==> src/rtl/alu_pkg.sv <==
// Shared definitions for the 16-bit ALU: data width, opcode encoding and status-flag layout.
package alu_pkg;

    localparam int DATA_W = 16;

    typedef enum logic [2:0] {
        OP_ADD = 3'b000,
        OP_SUB = 3'b001,
        OP_INC = 3'b010,
        OP_DEC = 3'b011,
        OP_AND = 3'b100,
        OP_OR  = 3'b101,
        OP_XOR = 3'b110,
        OP_NOT = 3'b111
    } opcode_e;

    typedef struct packed {
        logic z;
        logic c;
        logic n;
        logic v;
    } flags_t;

endpackage

==> src/rtl/alu_core.sv <==
// Combinational ALU datapath: result and next-state flags from a, b and opcode.
// The flags port and the carry path exist only when ALU_FLAGS_EN is defined.
module alu_core
    import alu_pkg::*;
(
    input  logic [DATA_W-1:0] a_i,
    input  logic [DATA_W-1:0] b_i,
    input  logic [2:0]        opcode_i,
    output logic [DATA_W-1:0] result_o
`ifdef ALU_FLAGS_EN
    ,
    output flags_t            flags_o
`endif
);

    opcode_e           op;
    logic              is_logic;
    logic              sub_op;
    logic              use_one;
    logic [DATA_W-1:0] opnd;
    logic [DATA_W-1:0] arith;
    logic [DATA_W-1:0] logic_res;

    assign op       = opcode_e'(opcode_i);
    assign is_logic = opcode_i[2];
    assign sub_op   = (op == OP_SUB) || (op == OP_DEC);
    assign use_one  = (op == OP_INC) || (op == OP_DEC);
    // INC/DEC reuse the add/subtract path with a constant second operand.
    assign opnd     = use_one ? {{(DATA_W-1){1'b0}}, 1'b1} : b_i;

`ifdef ALU_FLAGS_EN
    logic [DATA_W:0] wide;
    logic            carry;

    assign wide  = sub_op ? ({1'b0, a_i} - {1'b0, opnd}) : ({1'b0, a_i} + {1'b0, opnd});
    assign arith = wide[DATA_W-1:0];
    assign carry = wide[DATA_W];
`else
    assign arith = sub_op ? (a_i - opnd) : (a_i + opnd);
`endif

    always_comb begin
        logic_res = '0;
        case (op)
            OP_AND:  logic_res = a_i & b_i;
            OP_OR:   logic_res = a_i | b_i;
            OP_XOR:  logic_res = a_i ^ b_i;
            OP_NOT:  logic_res = ~a_i;
            default: logic_res = '0;
        endcase
    end

    assign result_o = is_logic ? logic_res : arith;

`ifdef ALU_FLAGS_EN
    // Overflow: sign test on a and the effective second operand, then result sign vs a.
    assign flags_o.z = (result_o == '0);
    assign flags_o.n = result_o[DATA_W-1];
    assign flags_o.c = !is_logic && carry;
    assign flags_o.v = !is_logic
                       && (sub_op ? (a_i[DATA_W-1] != opnd[DATA_W-1])
                                  : (a_i[DATA_W-1] == opnd[DATA_W-1]))
                       && (arith[DATA_W-1] != a_i[DATA_W-1]);
`endif

endmodule

==> src/rtl/alu.sv <==
// Registered 16-bit ALU top: one-cycle latency, valid-qualified output registers.
// Define ALU_FLAGS_EN to build the z/c/n/v flag registers; otherwise the flags are tied to 0.
module alu
    import alu_pkg::*;
(
    input  logic        clk,
    input  logic        rst,
    input  logic        in_valid,
    input  logic [0:15] a,
    input  logic [0:15] b,
    input  logic [0:2]  opcode,
    output logic [0:15] out,
    output logic        out_valid,
    output logic        flag_z,
    output logic        flag_c,
    output logic        flag_n,
    output logic        flag_v
);

    logic [DATA_W-1:0] out_d;
    logic [DATA_W-1:0] out_q;
    logic              out_valid_q;

`ifdef ALU_FLAGS_EN
    flags_t flags_d;
    flags_t flags_q;
`endif

    alu_core u_core (
        .a_i      (a),
        .b_i      (b),
        .opcode_i (opcode),
        .result_o (out_d)
`ifdef ALU_FLAGS_EN
        ,
        .flags_o  (flags_d)
`endif
    );

    // Result holds when no operation is accepted; valid is a one-cycle pulse.
    always_ff @(posedge clk) begin
        if (rst) begin
            out_q       <= '0;
            out_valid_q <= 1'b0;
        end else begin
            out_valid_q <= in_valid;
            if (in_valid) begin
                out_q <= out_d;
            end
        end
    end

`ifdef ALU_FLAGS_EN
    always_ff @(posedge clk) begin
        if (rst) begin
            flags_q <= '0;
        end else if (in_valid) begin
            flags_q <= flags_d;
        end
    end

    assign flag_z = flags_q.z;
    assign flag_c = flags_q.c;
    assign flag_n = flags_q.n;
    assign flag_v = flags_q.v;
`else
    assign flag_z = 1'b0;
    assign flag_c = 1'b0;
    assign flag_n = 1'b0;
    assign flag_v = 1'b0;
`endif

    assign out       = out_q;
    assign out_valid = out_valid_q;

endmodule

==> config.mk <==
export PLATFORM = asap7
export DESIGN_NAME = alu
export DESIGN_NICKNAME = d
export VERILOG_FILES = /design/src/rtl/alu_pkg.sv /design/src/rtl/alu_core.sv /design/src/rtl/alu.sv
export SDC_FILE = /design/constraint.sdc
export NUM_CORES = 1
export LEC_CHECK = 0
export ABC_AREA = 1
export BUFFER_PORTS_ARGS = -buffer_cell BUFx3_ASAP7_75t_R
export CORE_MARGIN = 1.2
export CORE_UTILIZATION = 25
export CORNER = TC
export DETAILED_ROUTE_END_ITERATION = 10
export GPL_ROUTABILITY_DRIVEN = 0
export GPL_TIMING_DRIVEN = 0
export SLEW_MARGIN = 20
export SYNTH_ARGS = -nofsm -noshare
export SYNTH_HDL_FRONTEND = slang
export SYNTH_SLANG_ARGS = --single-unit
==> constraint.sdc <==
# times in ps, capacitances in fF
create_clock -name clk -period 647 [get_ports clk]
set_input_delay 64.7 -clock clk [delete_from_list [all_inputs] [get_ports clk]]
set_output_delay 64.7 -clock clk [all_outputs]
set_load 2 [all_outputs]
### After elaboration in Yosys (flattened, before gate mapping)

Index checks and enable logic that the tools add are counted.
W data, S select, Z words.

* memory bits (writable): 0
* bits of input ports: 38
* bits in read-only memories: 0
* bits in latches: 0
* flip-flop bits (word level): 17
* memories: 0

* reductions and logical operators: 2
* divide/modulo/power cells: 0
* multipliers: 0
* mux-type cells: 4
* bitwise gates (word level): 4
* equal/unequal tests: 7
* shift-type cells: 0
* $lt $le $gt $ge: 0
* add/sub/neg operators: 2

Operator list (count)
* $pmux W16 S4: 1
* $mux W16: 3
* $add A16 B16 Y16: 1
* $and A16 B16 Y16: 1
* $not A16 Y16: 1
* $or A16 B16 Y16: 1
* $sub A16 B16 Y16: 1
* $xor A16 B16 Y16: 1
* $eq A3 B3 Y1 const B: 4
* $eq A3 B2 Y1 const B: 2
* $eq A3 B1 Y1 const B: 1
* $logic_or A1 B1 Y1: 2

### Longest topological paths before layout

Gate-level depths: netlist of run 1.

* depth after elaboration: 6
* gate-level depth with buffers: 19

### Hierarchy

Synthesis of run 1 repeated with hierarchy kept, for this count alone.

* cell total of the unflattened synthesis: 544
* area, all modules: 57.095 µm²

Modules (own cells, without submodules)
* alu_core: area each 43.930 µm², cells each 450, sequential area each 0.000 µm², instances 1
* alu: area each 13.166 µm², cells each 94, sequential area each 4.957 µm², instances 1

### Least setup slack after synthesis of run 1

OpenSTA, ideal clock, no wires.

* kind: input port to flip-flop
* start: in opcode[1] (netlist bit)
* end: reg out_q[15], in the netlist out[0]
* data arrival time: 409.7 ps
* setup time: 20.6 ps
* path slack: 216.7 ps
* path buffers: 1
* stages on the path: 13
* cell sequence: BUFx6f > INVx2 > NOR2x1 > NOR2x1 > XOR2x2 > FAx1 > FAx1 > NOR3x1 > OAI21x1 > NOR2x2 > OAI21x1 > NAND2x1 > AOI21x1

* longest elaborated chain between the ends: 6

RTL lines
* from (decl): line alu.sv:11 `input logic [0:2] opcode,`
* $eq A3 B2 Y1 (on tied branches): line alu_core.sv:27, alu_core.sv:26
* $logic_or A1 B1 Y1: line alu_core.sv:27 `assign use_one = (op == OP_INC) || (op == OP_DEC);`
* $mux W16: line alu_core.sv:29 `assign opnd = use_one ? {{(DATA_W-1){1'b0}}, 1'b1} : b_i;`
* $add A16 B16 Y16 or $sub A16 B16 Y16 (tied branches): line alu_core.sv:39 `assign arith = sub_op ? (a_i - opnd) : (a_i + opnd);`
* $mux W16: line alu_core.sv:39
* $mux W16 *: line alu_core.sv:53 `assign result_o = is_logic ? logic_res : arith;`
* to (signal assigned): line alu.sv:48 `out_q <= out_d;`
* to (decl): line alu.sv:21 `logic [DATA_W-1:0] out_q;`

Mark *: on every way between the ends. The rest lies on a longest branch, timed or not.
A chain may end at the register's enable or synchronous reset.

### Worst setup path after layout of run 1

* start: in opcode[2] (netlist bit)
* end: reg out_q[15], in the netlist out[0]

The elaborated chain is that of the path after synthesis.

==> results.tsv, run 1 <==
metric	value	unit
share of cells above drive strength 1	0.2532	
CORE AREA	193.3	µm²
Setup CP Type	in -> reg	
Max Fclk	2376	MHz
GRT Util Overall	0.05235	
CP max FO	10	
Max Cap Violations	0	
Final Critical Period	420.8	ps
Final ANT Viol Nets	0	
port bufs	51	
Area Growth Syn to Fin	15.91	%
clock tree buffer depth	2	
Max-slew headroom	0.7064	
total global routing overflow	0	
Hold Path End	out[7]$_SDFFE_PP0P_	
Power Density	2843	nW/µm²
Die Area	273.3	µm²
Nets	582	
Yosys warnings	1	
Hold Path Depth	3	
Synth area leaders	NAND2x1, AOI21x1, OAI21x1, DFFHQNx1, NOR2x1	
Fin Setup TNS	0	ps
via-per-instance ratio	6.244	
Reg-to-Reg Start	out[1]$_SDFFE_PP0P_	
postcts setup bufs	0	
synthesis-stage register bit count	17	
R2R cell count	2	
Post-Route Hold Slack	47.90	ps
clk_skew	0	ps
clock sinks	17	
number of DRC markers in iteration 0	45	
Worst Hold Launch	rst	
vias in the first global route	3733	
CP Capture Type	register	
Main synth FF type	DFFHQNx1	
first-pass GRT wire length	1877	µm
Vias	4015	
drt wl/cell	1.829	µm
Setup crit start kind	input port	
initial core utilization	0.2583	
die height	16.53	µm
ant diodes	0	
CTS buffer count	3	
post-synthesis async set-or-reset flop share	0	
# IOs	59	
DP HPWL	1044	µm
Final Hold Viols	0	
reg2reg end	out[1]$_SDFFE_PP0P_	
Netlist cell types	39	
Post-Route WL	1176	µm
TritonCTS clock tree	done	
count leader, synth	INVx1	
largest net degree at the start of global routing	11	
Worst Tran Pin Value	93.95	ps
area leader, netlist	NAND2x1	
Mean Syn Cell Area	0.1034	µm²
dpl cell area	57.50	µm²
synthesized area	49.94	µm²
VDD IR max	723.9	µV
Final setup viols	0	
Chip Width	16.53	µm
DRC violations left	0	
Critical Path RT	694	ps
total chip power	164.6	µW
# resized after CTS	0	
top cells by count, synth	INVx1, NAND2x1, NOR2x1	
row count	51	
CTS H-tree lvls	1	
root cell of the clock tree	BUFx4	
Final period util	0.6504	
crit path DAT	468	ps
drt first pass iters	2	
Leak	42.87	nW
Worst-Skew Late Latency	51	ps
r2r setup slk	540	ps
Worst-path clk slew	20	ps
RSZ-0062 raised after global routing	false	
outcome	completed	
post-synth top area share	0.1191	
post-synthesis instance total	483	
CTS Hold Bufs	0	
final instance area	57.88	µm²
Min-Delay Path Class	in -> reg	
sequential share of the synthesized area	0.09927	
max-slew violation count	0	
-- logic make-up (layout without fill, tap and decap cells) --
| family | count (synthesis) | after routing | share of synthesized area |
|---|---|---|---|
| AO/OA/AOI/OAI | 156 | 156 | 0.3606 |
| XOR/XNOR | 15 | 15 | 0.04847 |
| adder cells (fa/ha/maj) | 5 | 5 | 0.01606 |
| buffers and inverters | 107 | 162 | 0.1215 |
| flip-flops | 17 | 17 | 0.09927 |
| other | 1 | 4 | 0.0008759 |
| AND/OR/NAND/NOR | 182 | 182 | 0.3533 |
-- how the worst max path moves through the flow --
stage          cells after the start  startpoint  slack [ps]                   to
3_5_place_dp                      14   opcode[2]         166  out[0]$_SDFFE_PP0P_
6_report                          15   opcode[2]         226  out[0]$_SDFFE_PP0P_
2_1_floorplan                     13   opcode[1]         217  out[0]$_SDFFE_PP0P_
4_1_cts                           15   opcode[2]         225  out[0]$_SDFFE_PP0P_
3_3_place_gp                      14   opcode[2]         168  out[0]$_SDFFE_PP0P_
5_1_grt                           15   opcode[2]         205  out[0]$_SDFFE_PP0P_
-- per-layer routing --
layer  GRT usage  routed length (µm)  share of wire
M2        0.1215                 486           0.41
M3        0.1024                 565           0.48
M4       0.01168                  70          0.060
M5       0.01811                  53          0.045
M6             0                   0              0
M7             0                   0              0
-- worst max-delay path, stage by stage --
cell	delay, ps
BUFx3	16
INVx1	14
NOR2x1	20
BUFx4	42
NOR2x1	18
XOR2x2	39
FAx1	39
FAx1	64
NOR3x1	45
OAI21x1	32
NOR2x2	18
NOR2x1	15
AOI21x1	12
NAND2x1	14
AOI21x1	10
-- registers in the layout, indices dropped and copies added, names as in the netlist --
signal and flops:
out_valid 1, out 16
-- cell type report --
cell class | instances | area (µm²)
flip-flops and latches | 17 | 4.957
inverters | 86 | 3.907
multi-input cells | 358 | 38.87
clock buffers | 4 | 0.3791
tie cells | 4 | 0.1750
plain buffers | 21 | 2.158
fillers | 1017 | 135.4
repair buffers | 51 | 4.461
well taps | 102 | 2.974
-- metrics by stage --
stage | std cells | setup WS (ps) | utilization
final | 643 | 226.2 | 0.2994
after global routing | 643 | 204.5 | 0.2994
after CTS | 643 | 224.7 | 0.2994
after floorplan | 486 | 216.7 | -
after detailed placement | 639 | 166.4 | 0.2974
after global placement | 639 | 168.1 | 0.2974
-- report_power, final --
group / switching [mW] / internal, mW / leakage (nW)
clock: 0.00963 / 0.00991 / 0.426
sequential: 0.00149 / 0.0346 / 3.85
combinational: 0.0651 / 0.0438 / 38.6
-- layout by cell type (no fill, tap or decap), types with 12 or more instances in the layout --
master / n
AO21x1: 33
XOR2x2: 13
INVx1: 83
BUFx3: 53
OR3x1: 13
DFFHQNx1: 17
AOI21x1: 45
BUFx2: 14
NAND2x1: 68
OAI21x1: 43
NOR2x1: 47
AND2x2: 12
(Power assumes the default switching activity.)
==> run 2, diff against run 1 <==
==> constraint.sdc (replaced) <==
# times in ps, capacitances in fF
create_clock -name clk -period 400 [get_ports clk]
set_input_delay 40 -clock clk [delete_from_list [all_inputs] [get_ports clk]]
set_output_delay 40 -clock clk [all_outputs]
set_load 2 [all_outputs]
==> run 2 against run 1 <==
Largest cell class unchanged. Critical path depth stayed put. Die area unchanged. Combinational power rose by 61%. Via count fell by 0.67%. Sequential share of layout area about the same. Non-clock buffer count is the same. Clock skew unchanged. Cell area is 0.18% higher. First-iteration DRC count is 2.2% higher. Clock-buffer cell count unchanged.
==> results.tsv, run 2 (synthesized netlist as in run 1, its figures left out) <==
metric	value	unit	change
Setup WS pre-CTS	-40.41	ps	-206.8 ps
final worst slack	22.07	ps	-204.1 ps
Reg-to-Reg Start	out[6]$_SDFFE_PP0P_		
Chip Width	16.53	µm	unchanged
ant diodes	0		unchanged
largest net degree at the start of global routing	11		unchanged
# resized after CTS	0		unchanged
vias in the first global route	3754		+0.56%
Worst Hold Launch	rst		
Vias	3988		-0.67%
postcts setup bufs	0		unchanged
Max Cap Violations	0		unchanged
Power Density	4602	nW/µm²	+62%
CTS Hold Bufs	0		unchanged
commonest non-fill, non-tap cell in the layout	INVx1		
CP Capture Type	register		
r2r setup slk	294	ps	-246 ps
DP HPWL	1041	µm	-0.29%
port bufs	51		unchanged
Final ANT Viol Nets	0		unchanged
Leak	43.03	nW	+0.36%
root cell of the clock tree	BUFx4		
Min-Delay Path Class	in -> reg		
Final setup viols	0		unchanged
Final period util	0.9448		
Hold Path Depth	3		unchanged
CORE AREA	193.3	µm²	unchanged
# IOs	59		unchanged
Post-Route WL	1167	µm	-0.77%
Setup crit start kind	input port		
via-per-instance ratio	6.202		-0.67%
fillers	990		-2.7%
CTS H-tree lvls	1		unchanged
clock sinks	17		unchanged
clk_skew	0	ps	unchanged
crit path DAT	426	ps	-42 ps
Setup CP Type	in -> reg		
outcome	completed		
Area Growth Syn to Fin	16.12	%	
die height	16.53	µm	unchanged
max-slew violation count	0		unchanged
total chip power	266.8	µW	+62%
Max-slew headroom	0.7078		+0.001377
VDD IR max	1102	µV	+52%
drt wl/cell	1.815	µm	-0.77%
Die Area	273.3	µm²	unchanged
number of DRC markers in iteration 0	46		+2.2%
Worst Tran Pin Value	93.51	ps	-0.4407 ps
row count	51		unchanged
initial core utilization	0.2583		unchanged
share of cells above drive strength 1	0.2551		+0.001848
Hold Path End	out[5]$_SDFFE_PP0P_		
Final Hold Viols	0		unchanged
CP max FO	10		unchanged
drt first pass iters	5		+3
Final Critical Period	377.9	ps	
Worst-Skew Late Latency	51	ps	about the same
Critical Path RT	448	ps	-246 ps
CTS buffer count	3		unchanged
clock tree buffer depth	2		unchanged
total global routing overflow	0		unchanged
max reg flops	16		unchanged
Worst-path clk slew	20	ps	about the same
Nets	582		unchanged
Max Fclk	2646	MHz	
most frequent cells in the layout	INVx1, NAND2x1, BUFx3, NOR2x1, AOI21x1		
DRC violations left	0		unchanged
R2R cell count	2		unchanged
TritonCTS clock tree	done		
reg2reg end	out[6]$_SDFFE_PP0P_		
RSZ-0062 raised after global routing	false		
first-pass GRT wire length	1867	µm	-0.53%
GRT Util Overall	0.05254		+0.0001810
run 2: stage by stage:
stage	hold slack, ps	utilization	instances	instance area [µm²]	TNS, ps
CTS	22.54	0.2999	643	57.98	0
global route	24.05	0.2999	643	57.98	0
detailed placement	60.76	0.2980	639	57.61	-260.8
finish	23.14	0.2999	643	57.98	0
floorplan	57.76	-	486	50.17	0
global placement	60.82	0.2980	639	57.61	-246.8
run 2: critical path: stages:
cell and delay [ps]:
BUFx3 16, INVx1 14, NOR2x1 23, BUFx6f 30
NOR2x1 16, XOR2x2 37, FAx1 37, FAx1 62
NOR3x1 45, OAI21x1 32, NOR2x2 19, NOR2x1 15
AOI21x1 12, NAND2x1 14, AOI21x1 10
run 2: final cells by class:
cell class                      count  area [µm²]  share of cell area
Multi-Input combinational cell    358       38.93              0.6714
Tie cell                            4      0.1750            0.003017
Clock buffer                        4      0.3791            0.006538
Tap cell                          102       2.974             0.05129
Inverter                           86       3.907             0.06739
Timing Repair Buffer               51       4.461             0.07694
Sequential cell                    17       4.957             0.08549
Buffer                             21       2.202             0.03797
run 2: worst max-delay path by stage:
stage                               end  slack [ps]      start  depth (start not counted)
global placement    out[0]$_SDFFE_PP0P_         -39  opcode[2]                         14
CTS                 out[0]$_SDFFE_PP0P_          20  opcode[2]                         15
global route        out[0]$_SDFFE_PP0P_           3  opcode[2]                         15
detailed placement  out[0]$_SDFFE_PP0P_         -40  opcode[2]                         14
floorplan           out[7]$_SDFFE_PP0P_           4  opcode[0]                         15
finish              out[0]$_SDFFE_PP0P_          22  opcode[2]                         15
run 2: power breakdown:
group	switching, mW	internal [mW]
logic	0.105	0.0711
registers	0.00247	0.0559
clock network	0.0162	0.0160
total	0.124	0.143
run 2: metal layers:
layer / GRT usage / routed length, µm / share of wire / up-vias
M1: - / - / - / 1691
M2: 0.1182 / 474 / 0.41 / 2107
M3: 0.1058 / 567 / 0.49 / 149
M4: 0.01350 / 79 / 0.068 / 41
M5: 0.01651 / 45 / 0.039 / 0
M6: 0 / 0 / 0 / 0
M7: 0 / 0 / 0 / -
